**src/rtl/mem_copy_engine.sv**
```systemverilog
// -----------------------------------------------------------------------------
// mem_copy_engine
//
// Memory-to-memory copy engine that drives a two-port, byte-lane word memory.
// It copies word_count 32-bit words from src_addr to dst_addr with memmove
// semantics, so overlapping regions are copied correctly. The copy runs
// descending when the destination starts inside the source block, and
// ascending otherwise. Each word takes two cycles: READ, then WRITE.
//
// Optional feature: define MEM_COPY_VERIFY_EN to add a VERIFY state after
// every WRITE. VERIFY reads the destination word back. On a mismatch it sets
// the sticky err output and aborts the transfer. Each word then costs three
// cycles. Without the macro, err is tied to 0.
//
// Ports
//   clk            clock; all state updates on posedge
//   rst            asynchronous active-high reset
//   start          copy request, sampled only when idle
//   src_addr       source byte address (bits [1:0] ignored)
//   dst_addr       destination byte address (bits [1:0] ignored)
//   word_count     number of words to copy (0 = no memory access)
//   busy           high in every state except IDLE
//   done           one-cycle completion pulse
//   err            sticky verify-mismatch flag (0 unless MEM_COPY_VERIFY_EN)
//   mem_addr1/2    memory port addresses (0 when the port is unused)
//   mem_data1/2_in memory write data (0 unless writing)
//   mem_we         write enable; both ports write the same word
//   mem_data1/2_out combinational memory read data
// -----------------------------------------------------------------------------
module mem_copy_engine #(
   parameter int CNT_W = 8
) (
   input  logic                 clk,
   input  logic                 rst,
   input  logic                 start,
   input  logic [31:0]          src_addr,
   input  logic [31:0]          dst_addr,
   input  logic [CNT_W-1:0]     word_count,
   output logic                 busy,
   output logic                 done,
   output logic                 err,
   output logic [31:0]          mem_addr1,
   output logic [31:0]          mem_addr2,
   output logic [0:3][7:0]      mem_data1_in,
   output logic [0:3][7:0]      mem_data2_in,
   output logic                 mem_we,
   input  logic [0:3][7:0]      mem_data1_out,
   input  logic [0:3][7:0]      mem_data2_out
);

   typedef enum logic [2:0] {
      S_IDLE,
      S_READ,
      S_WRITE,
      S_VERIFY,
      S_DONE
   } state_t;

   state_t             state_reg, state_next;
   logic [31:0]        cur_src_reg, cur_dst_reg;
   logic [CNT_W-1:0]   rem_reg;
   logic               desc_reg;
   logic [0:3][7:0]    buf_reg;

   logic               accept;    // start taken in IDLE
   logic               advance;   // word finished: step pointers, count down
   logic               last_word;

   // ------------------------------------------------------------------
   // Start-time address and direction computation
   // ------------------------------------------------------------------
   logic [31:0]        src_a, dst_a;
   logic [32:0]        src_end;   // 33 bits so src + 4*count cannot wrap
   logic [CNT_W-1:0]   cnt_m1;
   logic [31:0]        last_off;
   logic               go_desc;

   assign src_a    = {src_addr[31:2], 2'b00};
   assign dst_a    = {dst_addr[31:2], 2'b00};
   assign src_end  = {1'b0, src_a} + {{(31-CNT_W){1'b0}}, word_count, 2'b00};
   assign cnt_m1   = word_count - CNT_W'(1);
   assign last_off = {{(30-CNT_W){1'b0}}, cnt_m1, 2'b00};

   // The destination starts inside the source block. An ascending copy would
   // overwrite source words before they are read, so copy from the top down.
   assign go_desc  = (dst_a > src_a) && ({1'b0, dst_a} < src_end);

   assign last_word = (rem_reg == CNT_W'(1));

   // Bits of the inputs that the design does not use.
   logic unused_bits;
`ifdef MEM_COPY_VERIFY_EN
   assign unused_bits = ^{src_addr[1:0], dst_addr[1:0]};
`else
   assign unused_bits = ^{src_addr[1:0], dst_addr[1:0], mem_data1_out};
`endif

`ifdef MEM_COPY_VERIFY_EN
   logic mismatch;
   logic err_reg;
   assign err = err_reg;
`else
   assign err = 1'b0;
`endif

   // ------------------------------------------------------------------
   // State register
   // ------------------------------------------------------------------
   always_ff @(posedge clk or posedge rst) begin
      if (rst) begin
         state_reg <= S_IDLE;
      end else begin
         state_reg <= state_next;
      end
   end

   // ------------------------------------------------------------------
   // Next state and Moore outputs
   // ------------------------------------------------------------------
   always_comb begin
      state_next   = state_reg;
      busy         = 1'b1;
      done         = 1'b0;
      mem_we       = 1'b0;
      mem_addr1    = 32'd0;
      mem_addr2    = 32'd0;
      mem_data1_in = '0;
      mem_data2_in = '0;
      accept       = 1'b0;
      advance      = 1'b0;
`ifdef MEM_COPY_VERIFY_EN
      mismatch     = 1'b0;
`endif
      case (state_reg)
         S_IDLE: begin
            busy = 1'b0;
            if (start) begin
               accept     = 1'b1;
               state_next = (word_count == '0) ? S_DONE : S_READ;
            end
         end
         S_READ: begin
            mem_addr2  = cur_src_reg;
            state_next = S_WRITE;
         end
         S_WRITE: begin
            // Both ports write the same word, so their write order does
            // not matter.
            mem_addr1    = cur_dst_reg;
            mem_addr2    = cur_dst_reg;
            mem_data1_in = buf_reg;
            mem_data2_in = buf_reg;
            mem_we       = 1'b1;
`ifdef MEM_COPY_VERIFY_EN
            state_next   = S_VERIFY;
`else
            advance      = 1'b1;
            state_next   = last_word ? S_DONE : S_READ;
`endif
         end
`ifdef MEM_COPY_VERIFY_EN
         S_VERIFY: begin
            mem_addr1 = cur_dst_reg;
            if (mem_data1_out != buf_reg) begin
               mismatch   = 1'b1;
               state_next = S_DONE;
            end else begin
               advance    = 1'b1;
               state_next = last_word ? S_DONE : S_READ;
            end
         end
`endif
         S_DONE: begin
            done       = 1'b1;
            state_next = S_IDLE;
         end
         default: begin
            state_next = S_IDLE;
         end
      endcase
   end

   // ------------------------------------------------------------------
   // Datapath: pointers, remaining count, word buffer
   // ------------------------------------------------------------------
   always_ff @(posedge clk or posedge rst) begin
      if (rst) begin
         cur_src_reg <= 32'd0;
         cur_dst_reg <= 32'd0;
         rem_reg     <= '0;
         desc_reg    <= 1'b0;
         buf_reg     <= '0;
      end else begin
         if (accept && (word_count != '0)) begin
            rem_reg  <= word_count;
            desc_reg <= go_desc;
            if (go_desc) begin
               cur_src_reg <= src_a + last_off;
               cur_dst_reg <= dst_a + last_off;
            end else begin
               cur_src_reg <= src_a;
               cur_dst_reg <= dst_a;
            end
         end
         if (state_reg == S_READ) begin
            buf_reg <= mem_data2_out;
         end
         if (advance) begin
            rem_reg     <= rem_reg - CNT_W'(1);
            cur_src_reg <= desc_reg ? cur_src_reg - 32'd4 : cur_src_reg + 32'd4;
            cur_dst_reg <= desc_reg ? cur_dst_reg - 32'd4 : cur_dst_reg + 32'd4;
         end
      end
   end

`ifdef MEM_COPY_VERIFY_EN
   // Sticky until reset or the next accepted start.
   always_ff @(posedge clk or posedge rst) begin
      if (rst) begin
         err_reg <= 1'b0;
      end else if (accept) begin
         err_reg <= 1'b0;
      end else if (mismatch) begin
         err_reg <= 1'b1;
      end
   end
`endif

endmodule

```
**config.mk**
```make
export PLATFORM = asap7
export DESIGN_NAME = mem_copy_engine
export DESIGN_NICKNAME = d
export VERILOG_FILES = /design/src/rtl/mem_copy_engine.sv
export SDC_FILE = /design/constraint.sdc
export NUM_CORES = 1
export LEC_CHECK = 0
export BUFFER_PORTS_ARGS = -buffer_cell BUFx3_ASAP7_75t_R
export CAP_MARGIN = 0
export CELL_PAD_IN_SITES_DETAIL_PLACEMENT = 1
export CELL_PAD_IN_SITES_GLOBAL_PLACEMENT = 2
export CORE_MARGIN = 1
export CORE_UTILIZATION = 35
export CORNER = WC
export CTS_BUF_LIST = BUFx16f_ASAP7_75t_R
export DETAILED_ROUTE_END_ITERATION = 10
export HOLD_SLACK_MARGIN = 12.0
export PLACE_DENSITY_LB_ADDON = 0.12
export SLEW_MARGIN = 40
export SYNTH_ARGS = -nofsm -noshare
export SYNTH_HDL_FRONTEND = slang
export SYNTH_SLANG_ARGS = --single-unit
```
**constraint.sdc**
```tcl
# times in ps, capacitances in fF
create_clock -name clk -period 1240 [get_ports clk]
set_input_delay 124 -clock clk [delete_from_list [all_inputs] [get_ports clk]]
set_output_delay 124 -clock clk [all_outputs]
set_load 0.5 [all_outputs]
```
## Word-level counts from Yosys, hierarchy flattened

Index checks and enable logic that the tools add are counted.

- Add/subtract/negate cells: 9
- Multipliers: 0
- Divide/modulo/power cells: 0
- Magnitude comparators: 2
- Equal/unequal tests: 5
- Shifts and indexed selects: 0
- Muxes and demuxes: 22
- Bitwise operators: 0
- Reduce and logical (&&, ||, !) cells: 6

Operators with widths:

| kind | count |
|---|---|
| 2-to-1 mux 32 bit | 10 |
| adder 32 x 10 -> 32 bit | 2 |
| adder 32 x 3 -> 32 bit, second input constant | 2 |
| one-hot mux 32 bit (2 select lines) | 1 |
| subtractor 32 x 3 -> 32 bit, second input constant | 2 |
| adder 32 x 10 -> 33 bit | 1 |
| < comparator 32 x 33 -> 1 bit | 1 |
| greater-than comparator 32 bit | 1 |
| 2-to-1 mux 8 bit | 2 |
| subtractor 8 x 1 -> 8 bit, second input constant | 2 |
| 2-to-1 mux 3 bit | 3 |
| one-hot mux 3 bit (3 select lines) | 1 |
| equality test 8 x 1 -> 1 bit, second input constant | 1 |
| logical NOT 8 bit | 1 |
| nonzero test 8 bit | 1 |
| 2-to-1 mux 1 bit | 5 |
| equality test 3 x 1 -> 1 bit, second input constant | 1 |
| equality test 3 x 2 -> 1 bit, second input constant | 1 |
| equality test 3 bit, second input constant | 1 |
| logical NOT 3 bit | 1 |
| logical AND 1 bit | 2 |
| != test 2 bit, second input constant | 1 |
| nonzero test 2 bit | 1 |

- Register bits: 108
- Latch bits: 0
- RAM bits: 0
- ROM bits: 0
- Bits of input ports: 139
- Output and inout bits: 132
- Word-level logic and storage cells: 53
- Memories: 0

## Logic depth before layout (Yosys ltp)

Gate-level depths: netlist of run 1.

- Depth in word-level cells: 6
- Depth in mapped cells: 18
- Mapped depth without buffers: 16

## Least setup slack after synthesis of run 1

No wires, ideal clock.

- Path type: register to register
- From: register desc_reg
- To: register cur_src_reg[28]
- Setup time: 35.7 ps
- Arrival: 911.2 ps
- Data required time: 1,204.3 ps
- Path slack: 293.1 ps
- Cell stages (with the launch flop): 19
- Period minus slack after synthesis: 946.9 ps
- Path through: DFFASRHQNx1 BUFx2 INVx1 BUFx2 BUFx2 BUFx2 FAx1 OR4x1 AND2x2 OA22x2 OR3x1 OA211x2 AND3x1 AND5x1 OA21x2 AND4x1 AO21x1 OAI21x1 AO221x1

- Word-level cells in the longest chain between the ends: 2

Ends and longest elaborated chain:

| element | line | RTL |
|---|---|---|
| from (decl) | 62 | `logic desc_reg;` |
| from (signal assigned) | 196 | `desc_reg <= go_desc;` |
| 2-to-1 mux 32 bit | 210 | `cur_src_reg <= desc_reg ? cur_src_reg - 32'd4 : cur_src_reg + 32'd4;` |
| 2-to-1 mux 32 bit | 208 | `if (advance) begin` |
| to (signal assigned) | 198 | `cur_src_reg <= src_a + last_off;` |
| to (signal assigned) | 201 | `cur_src_reg <= src_a;` |
| to (signal assigned) | 210 |  |
| to (decl) | 60 | `logic [31:0] cur_src_reg, cur_dst_reg;` |

No other way between the ends.
A chain may end at the register's enable or synchronous reset.

## Worst setup path after layout of run 1

- From: input port word_count[1]
- To: register cur_dst_reg[16]

- Word-level cells in the longest chain between the ends: 6

Ends and longest elaborated chain:

| element | line | RTL |
|---|---|---|
| from (decl) | 38 | `input logic [CNT_W-1:0] word_count,` |
| adder 32 x 10 -> 33 bit | 80 | `assign src_end = {1'b0, src_a} + {{(31-CNT_W){1'b0}}, word_count, 2'b00};` |
| < comparator 32 x 33 -> 1 bit | 86 | `assign go_desc = (dst_a > src_a) && ({1'b0, dst_a} < src_end);` |
| logical AND 1 bit | 86 |  |
| 2-to-1 mux 32 bit | 197 | `if (go_desc) begin` |
| 2-to-1 mux 32 bit | 194 | `if (accept && (word_count != '0)) begin` |
| 2-to-1 mux 32 bit | 208 |  |
| to (signal assigned) | 199 | `cur_dst_reg <= dst_a + last_off;` |
| to (signal assigned) | 202 | `cur_dst_reg <= dst_a;` |
| to (signal assigned) | 211 | `cur_dst_reg <= desc_reg ? cur_dst_reg - 32'd4 : cur_dst_reg + 32'd4;` |
| to (decl) | 60 |  |

Parallel ways exist; a longest one is shown, timed or not. The select of a mux whose other input is x is not followed.

==> results.sh, run 1 <==
export IMPL_status="completed"
export IMPL_synth_area_um2=203.0
export IMPL_dieArea_um2=680.4
export IMPL_setup_tns_ps=0
export IMPL_die_w_um=26.08
export IMPL_critPathTopFamily="simple AND/OR/NAND/NOR gates"
export IMPL_crit_arrival_ps=1070
export IMPL_yosys_area_top_type="DFFASRHQNx1"
export IMPL_io_pins=271
export IMPL_fin_crit_ps=1035
export IMPL_num_vias=17040
export IMPL_hold_class="input port to async pin"
export IMPL_port_buffers=229
export IMPL_path_max_fanout=25
export IMPL_setup_viol=0
export IMPL_drc=0
export IMPL_yosys_warnings=1
export IMPL_grt_overflow=0
export IMPL_use_m3_pct=20.61
export IMPL_h_tree_depth=3
export IMPL_synth_avg_cell_area_um2=0.1188
export IMPL_dp_hpwl_mm=4.873
export IMPL_register_area_um2=39.42
export IMPL_fillCellCount=3638
export IMPL_hold_slack_ps=59.44
export IMPL_slew_headroom_pct=42.69
export IMPL_use_m4_pct=1.546
export IMPL_grt_busiest_layer="M2"
export IMPL_gp_congestion=0.5659
export IMPL_cts_buffers=9
export IMPL_grtUsageTotal_pct=10.59
export IMPL_crit_type="input port to register"
export IMPL_m2_usage_pct=27.32
export IMPL_antenna_left=0
export IMPL_final_setup_skew_ps=9.224
export IMPL_drt_total_wl_mm=6.140
export IMPL_grt_max_degree=66
export IMPL_tightest_slew_ps=183.4
export IMPL_drt_initial_drc_count=360
export IMPL_core_um2=571.0
export IMPL_largest_reg_flops=32
export IMPL_path_buf_inv=3
export IMPL_ys_seq_area_share_pct=19.42
export IMPL_synth_seq_cells=104
export IMPL_dieHeight_um=26.08
export IMPL_first_global_vias=15400
export IMPL_cts_num_sinks=104
export IMPL_num_rows=88
export IMPL_ys_flop_type="DFFASRHQNx1"
export IMPL_cts_resized=0
export IMPL_root_buffer="BUFx16f"
export IMPL_drt_wirelength_per_cell_um=2.941
export IMPL_max_cap_viol_count=0
export IMPL_max_clock_path_buffers=2
export IMPL_endpoint_kind="register"
export IMPL_cts_hold_buf=0
export IMPL_p_per_area_nw_per_um2=3564
export IMPL_fmax_mhz=966.4
export IMPL_clk_pin_slew_ps=22
export IMPL_synth_cell_types=47
export IMPL_area_growth_pct=12.97
export IMPL_path_cells="BUFx3 > INVx1 > FAx1 > AO21x1 > AOI211x1 > OR3x2 > AO21x1 > XNOR2x2 > AND5x1 > AND3x1 > AND5x2 > AO211x2 > BUFx5 > OR4x1 > XNOR2x1 > OA22x2"
export IMPL_rsz0062_at_grt="false"
export IMPL_hold_viol=0
export IMPL_slowest_stage="OR3x2"
export IMPL_yosysTopAreaCellShare_pct=19.42
export IMPL_synth_area_leaders="DFFASRHQNx1, XNOR2x2, BUFx2"
export IMPL_netlist_instances=1709
export IMPL_maxSlewViolCount=0
export IMPL_required_ps=1275
export IMPL_cts_tree="built"
export IMPL_post_cts_setup_buffers=0
export IMPL_firstDrtPassIters=4
export IMPL_final_nets=2054
export IMPL_drive_above_1_share_pct=36.61
export IMPL_grt_first_pass_wirelength_mm=9.042
export IMPL_via_per_inst=8.159
export IMPL_ir_drop_v=0.001233
export IMPL_multi_input_area_um2=142.7
export IMPL_clkLatencyLatePin_ps=73
export IMPL_initial_utilization_pct=35.56
export IMPL_crit_path_frequent_cell="AO21x1"
export IMPL_cellLeakagePower_nw=2555
export IMPL_fin_crit_sh_pct=83.45
export IMPL_async_reset_ff_share_pct=100.0
export IMPL_critPathMaxStageDelay_ps=107
export IMPL_insertedDiodeCount=0
export IMPL_startpoint_type="input port"
-- logic make-up (layout without fill, tap and decap cells) --
group	count (synthesis)	after routing	share of synthesized area, %
AO/OA/AOI/OAI	452	452	26.15
buffers and inverters	337	433	10.25
AND/OR/NAND/NOR	613	613	28.34
other	2	109	0.04309
adder cells (fa/ha/maj)	43	43	3.066
XOR/XNOR	158	158	12.73
flip-flops	104	104	19.42
-- cell usage in the layout (no fill, tap or decap), drive strengths merged, types with 67 or more instances in the layout --
| master | instances |
|---|---|
| BUF | 278 |
| INV | 153 |
| XNOR2 | 141 |
| AO21 | 136 |
| NAND2 | 108 |
| DFFASRHQN | 104 |
| TIEHI | 104 |
| OR3 | 90 |
| NOR2 | 87 |
| AND2 | 80 |
| OA21 | 71 |
| AND3 | 67 |
-- synthesized netlist by cell type, types with 11 or more instances --
cell and number:
AND2x2 80, AOI21x1 30, AO221x1 45, AO21x1 136, XNOR2x1 33, AND3x1 67
AND4x1 58, OA21x2 71, AO22x1 17, OA22x2 11, XOR2x2 16, INVx1 148
OA211x2 37, BUFx2 179, OR2x2 28, MAJx2 35, AND5x1 21, DFFASRHQNx1 104
NOR2x1 87, OAI21x1 45, OR4x1 43, OR3x1 89, XNOR2x2 108, NAND2x1 108
OR5x1 13
-- power by group --
part	switching [mW]	leakage, nW	internal (mW)	total [mW]
sequential	0.0648	257	0.137	0.202
clock	0.0363	77.1	0.0422	0.0786
combinational	0.253	2220	0.282	0.537
total	0.354	2560	0.461	0.817
-- per-stage QoR --
stage / utilization, % / setup WS [ps] / power [mW] / cells / instance area [um2]
2_1_floorplan: - / 293.1 / 0.6194 / 1816 / 207.7
3_3_place_gp: 38.52 / 139.0 / 0.7111 / 2045 / 220.0
3_5_place_dp: 38.94 / 134.5 / 0.7254 / 2060 / 222.3
4_1_cts: 39.65 / 210.8 / 0.8054 / 2076 / 226.4
5_1_grt: 40.17 / 176.1 / 0.8535 / 2088 / 229.4
6_report: 40.17 / 205.2 / 0.8173 / 2088 / 229.4
-- cell type report --
cell class	count	share of cell area (%)
tap	176	2.238
sequential	104	17.19
clock buffer	9	1.259
clock inverter	7	0.5213
inverter	148	2.886
multi-input combinational	1266	62.23
timing repair buffer	269	11.60
tie	109	2.079
-- path summary, 6_finish.rpt --
path | start | to | slack (ps) | cells after the start
min in group clk | mem_data2_out[27] | buf_reg[27] | 81 | 2
setup / recovery | word_count[1] | cur_dst_reg[16] | 205 | 16
hold / removal | rst | buf_reg[29] | 59 | 2
setup reg to reg | desc_reg | cur_src_reg[30] | 381 | 15
max in group asynchronous | rst | cur_src_reg[25] | 930 | 6
hold reg to reg | buf_reg[5] | buf_reg[5] | 107 | 2
-- metal layers --
metal  vias to the layer above  wire, um  part of all wire, %
M2                        9806      2708                   44
M3                         880      2860                   47
M4                         137       397                  6.5
M5                           0       173                  2.8
M1                        6213         -                    -
M6                           0         0                    0
M7                           -         0                    0
Power figures use the tool's default switching activity.
==> inputs of run 2 (changes only) <==
--- a/config.mk
+++ b/config.mk
@@ -5,6 +5,7 @@
 export SDC_FILE = /design/constraint.sdc
 export NUM_CORES = 1
 export LEC_CHECK = 0
+export ABC_AREA = 1
 export BUFFER_PORTS_ARGS = -buffer_cell BUFx3_ASAP7_75t_R
 export CAP_MARGIN = 0
 export CELL_PAD_IN_SITES_DETAIL_PLACEMENT = 1
==> constraint.sdc (replaced) <==
# times in ps, capacitances in fF
create_clock -name clk -period 970 [get_ports clk]
set_input_delay 97 -clock clk [delete_from_list [all_inputs] [get_ports clk]]
set_output_delay 97 -clock clk [all_outputs]
set_load 0.5 [all_outputs]
==> results.sh, run 2 <==
export IMPL_status="completed"
export IMPL_hold_viol=0
export IMPL_drt_wirelength_per_cell_um=2.697
export IMPL_path_cells="BUFx3 > NAND2x1 > FAx1 > INVx1 > NOR2x1 > OAI21x1 > OAI21x1 > NAND2x1 > OAI21x1 > INVx1 > OAI21x1 > NAND2x1 > NOR2x1 > AOI21x1 > OAI21x1 > AOI21x1 > NAND2x2 > BUFx3 > OAI21x1 > AOI21x1 > OAI21x1"
export IMPL_io_pins=271
export IMPL_clk_pin_slew_ps=19
export IMPL_grt_overflow=0
export IMPL_synth_simple_gate_area_share_pct=32.58
export IMPL_cts_hold_buf=0
export IMPL_crit_path_frequent_cell="OAI21x1"
export IMPL_grt_max_degree=63
export IMPL_dr_wl_m4_um=398
export IMPL_grtUsageTotal_pct=10.67
export IMPL_p_per_area_nw_per_um2=4991
export IMPL_pwr_share_clk_pct=7.4
export IMPL_required_ps=1005
export IMPL_cts_tree="built"
export IMPL_p_switching_mw=0.5963
export IMPL_dp_hpwl_mm=6.077
export IMPL_slew_headroom_pct=38.60
export IMPL_drt_m2_wl_mm=3.124
export IMPL_synth_compound_area_share_pct=28.64
export IMPL_slowest_stage="NAND2x1"
export IMPL_drc=0
export IMPL_insertedDiodeCount=0
export IMPL_rsz0062_at_grt="false"
export IMPL_synth_xor_area_share_pct=10.75
export IMPL_num_vias=19320
export IMPL_path_buf_inv=4
export IMPL_reg2reg_depth=15
export IMPL_post_synth_top_count_cell="INVx1"
export IMPL_synth_area_leaders="DFFASRHQNx1, AOI21x1, OAI21x1"
export IMPL_port_buffers=229
export IMPL_place_area_um2=266.7
export IMPL_endpoint_kind="register"
export IMPL_largest_reg_flops=32
export IMPL_max_cap_viol_count=0
export IMPL_pwr_share_comb_pct=76.6
export IMPL_fin_crit_ps=878.5
export IMPL_post_cts_setup_buffers=0
export IMPL_cts_buffers=9
export IMPL_num_rows=97
export IMPL_netSwitchingFraction_pct=43.79
export IMPL_synth_avg_cell_area_um2=0.1108
export IMPL_setup_tns_ps=0
export IMPL_fillCellCount=4552
export IMPL_max_clock_path_buffers=2
export IMPL_core_um2=687.3
export IMPL_critPathTopFamily="compound AO/OA/AOI/OAI gates"
export IMPL_crit_arrival_ps=914
export IMPL_clkLatencyLatePin_ps=73
export IMPL_ys_flop_type="DFFASRHQNx1"
export IMPL_final_cell_mix="INVx1, BUFx3, NAND2x1, NOR2x1, AOI21x1"
export IMPL_fin_area_um2=272.9
export IMPL_r2r_end="cur_src_reg[24]"
export IMPL_die_w_um=28.27
export IMPL_initial_utilization_pct=35.15
export IMPL_grt_first_pass_wirelength_mm=10.62
export IMPL_fin_ws_ps=91.55
export IMPL_area_growth_pct=12.94
export IMPL_fmax_mhz=1138
export IMPL_first_global_vias=18170
export IMPL_synth_area_um2=241.6
export IMPL_intPower_mw=0.7624
export IMPL_firstDrtPassIters=4
export IMPL_async_reset_ff_share_pct=100.0
export IMPL_yosys_area_top_type="DFFASRHQNx1"
export IMPL_drt_total_wl_mm=7.206
export IMPL_antenna_left=0
export IMPL_synthAdderAreaFrac_pct=1.273
export IMPL_dieHeight_um=28.27
export IMPL_setup_viol=0
export IMPL_dieArea_um2=799.3
export IMPL_startpoint_type="input port"
export IMPL_cellLeakagePower_nw=2979
export IMPL_multi_input_area_um2=177.0
export IMPL_r2r_slack_ps=285
export IMPL_netlist_instances=2180
export IMPL_hold_class="input port to async pin"
export IMPL_ys_seq_area_share_pct=16.32
export IMPL_final_common_cell="INVx1"
export IMPL_drt_initial_drc_count=332
export IMPL_final_setup_skew_ps=8.882
export IMPL_critPathLaunch="word_count[0]"
export IMPL_drive_above_1_share_pct=30.63
export IMPL_via_per_inst=7.230
export IMPL_yosysTopAreaCellShare_pct=16.32
export IMPL_gp_congestion=0.6037
export IMPL_maxSlewViolCount=0
export IMPL_path_max_fanout=18
export IMPL_h_tree_depth=3
export IMPL_r2r_start="desc_reg"
export IMPL_cts_num_sinks=104
export IMPL_yosys_warnings=1
export IMPL_synth_commonest_cells="INVx1, NAND2x1, NOR2x1"
export IMPL_dp_slack_ps=16.27
export IMPL_critPathMaxStageDelay_ps=86
export IMPL_crit_type="input port to register"
export IMPL_fin_crit_sh_pct=90.56
export IMPL_worstSetupEndpoint="cur_dst_reg[26]"
export IMPL_p_seq_share_pct=16.0
export IMPL_path_depth=21
export IMPL_synth_cell_types=41
export IMPL_root_buffer="BUFx16f"
export IMPL_register_area_um2=39.42
export IMPL_tightest_slew_ps=196.5
export IMPL_synth_comb_area_leader="simple AND/OR/NAND/NOR gates"
export IMPL_synth_seq_cells=104
export IMPL_dr_wl_m3_mm=3.516
export IMPL_cts_resized=0
export IMPL_final_nets=2571
export IMPL_ir_drop_v=0.001832
==> run 2: changes by cell type after synthesis, sizes merged, moves of 35 or more <==
cell / before / now
AOI21: 30 / 190
INV: 148 / 287
OAI21: 45 / 184
NAND2: 108 / 244
NOR2: 87 / 202
XOR2: 17 / 120
XNOR2: 141 / 42
OR3: 90 / 26
AND2: 80 / 140
NAND3: 7 / 58
AND4: 58 / 18
OR4: 43 / 6
AO221: 45 / 10
BUF: 189 / 154
==> run 2: worst min path at each step <==
stage / start / endpoint / depth (start not counted)
final: rst / buf_reg[29] / 2
after floorplan: rem_reg[3] / rem_reg[3] / 1
after global placement: rem_reg[3] / rem_reg[3] / 1
after detailed placement: rem_reg[3] / rem_reg[3] / 1
after global routing: rst / buf_reg[29] / 2
after CTS: rst / buf_reg[29] / 2
==> run 2: final cells by class <==
| type | instances | share of cell area [%] |
|---|---|---|
| multi-input cells | 1633 | 64.86 |
| flip-flops and latches | 104 | 14.45 |
| repair buffers | 280 | 10.24 |
| inverters | 287 | 4.708 |
| well taps | 243 | 2.597 |
| tie cells | 109 | 1.747 |
| clock buffers | 9 | 1.058 |
| clock inverters | 7 | 0.3473 |
==> run 2: cells by family after synthesis <==
| kind of cell | Yosys count |
|---|---|
| buffers and inverters | 441 |
| XOR/XNOR | 162 |
| flip-flops | 104 |
| AND/OR/NAND/NOR | 820 |
| other | 2 |
| AO/OA/AOI/OAI | 632 |
| adder cells (fa/ha/maj) | 19 |
==> run 2: per-stage QoR <==
stage | total power [mW] | cells | hold slack (ps) | util, %
after global placement | 1.231 | 2635 | 89.23 | 38.39
after detailed placement | 1.251 | 2646 | 90.30 | 38.81
after CTS | 1.357 | 2662 | 23.36 | 39.37
after floorplan | 1.074 | 2287 | 84.57 | -
after global routing | 1.427 | 2672 | 25.21 | 39.70
final | 1.362 | 2672 | 28.85 | 39.70
==> run 2: routing by layer <==
metal	vias up	share of wire (%)	GRT usage (%)
M7	-	0	0
M6	0	0	0
M5	2	2.3	1.930
M4	124	5.5	1.518
M3	724	49	22.01
M2	11070	43	26.21
M1	7403	-	-
==> run 2: power groups by stage <==
stage | combinational [mW] | sequential, mW | clock, mW
floorplan | 0.858 | 0.216 | 0
global placement | 1.01 | 0.219 | 0
detailed placement | 1.03 | 0.221 | 0
CTS | 1.04 | 0.219 | 0.102
global route | 1.10 | 0.223 | 0.105
finish | 1.04 | 0.218 | 0.100
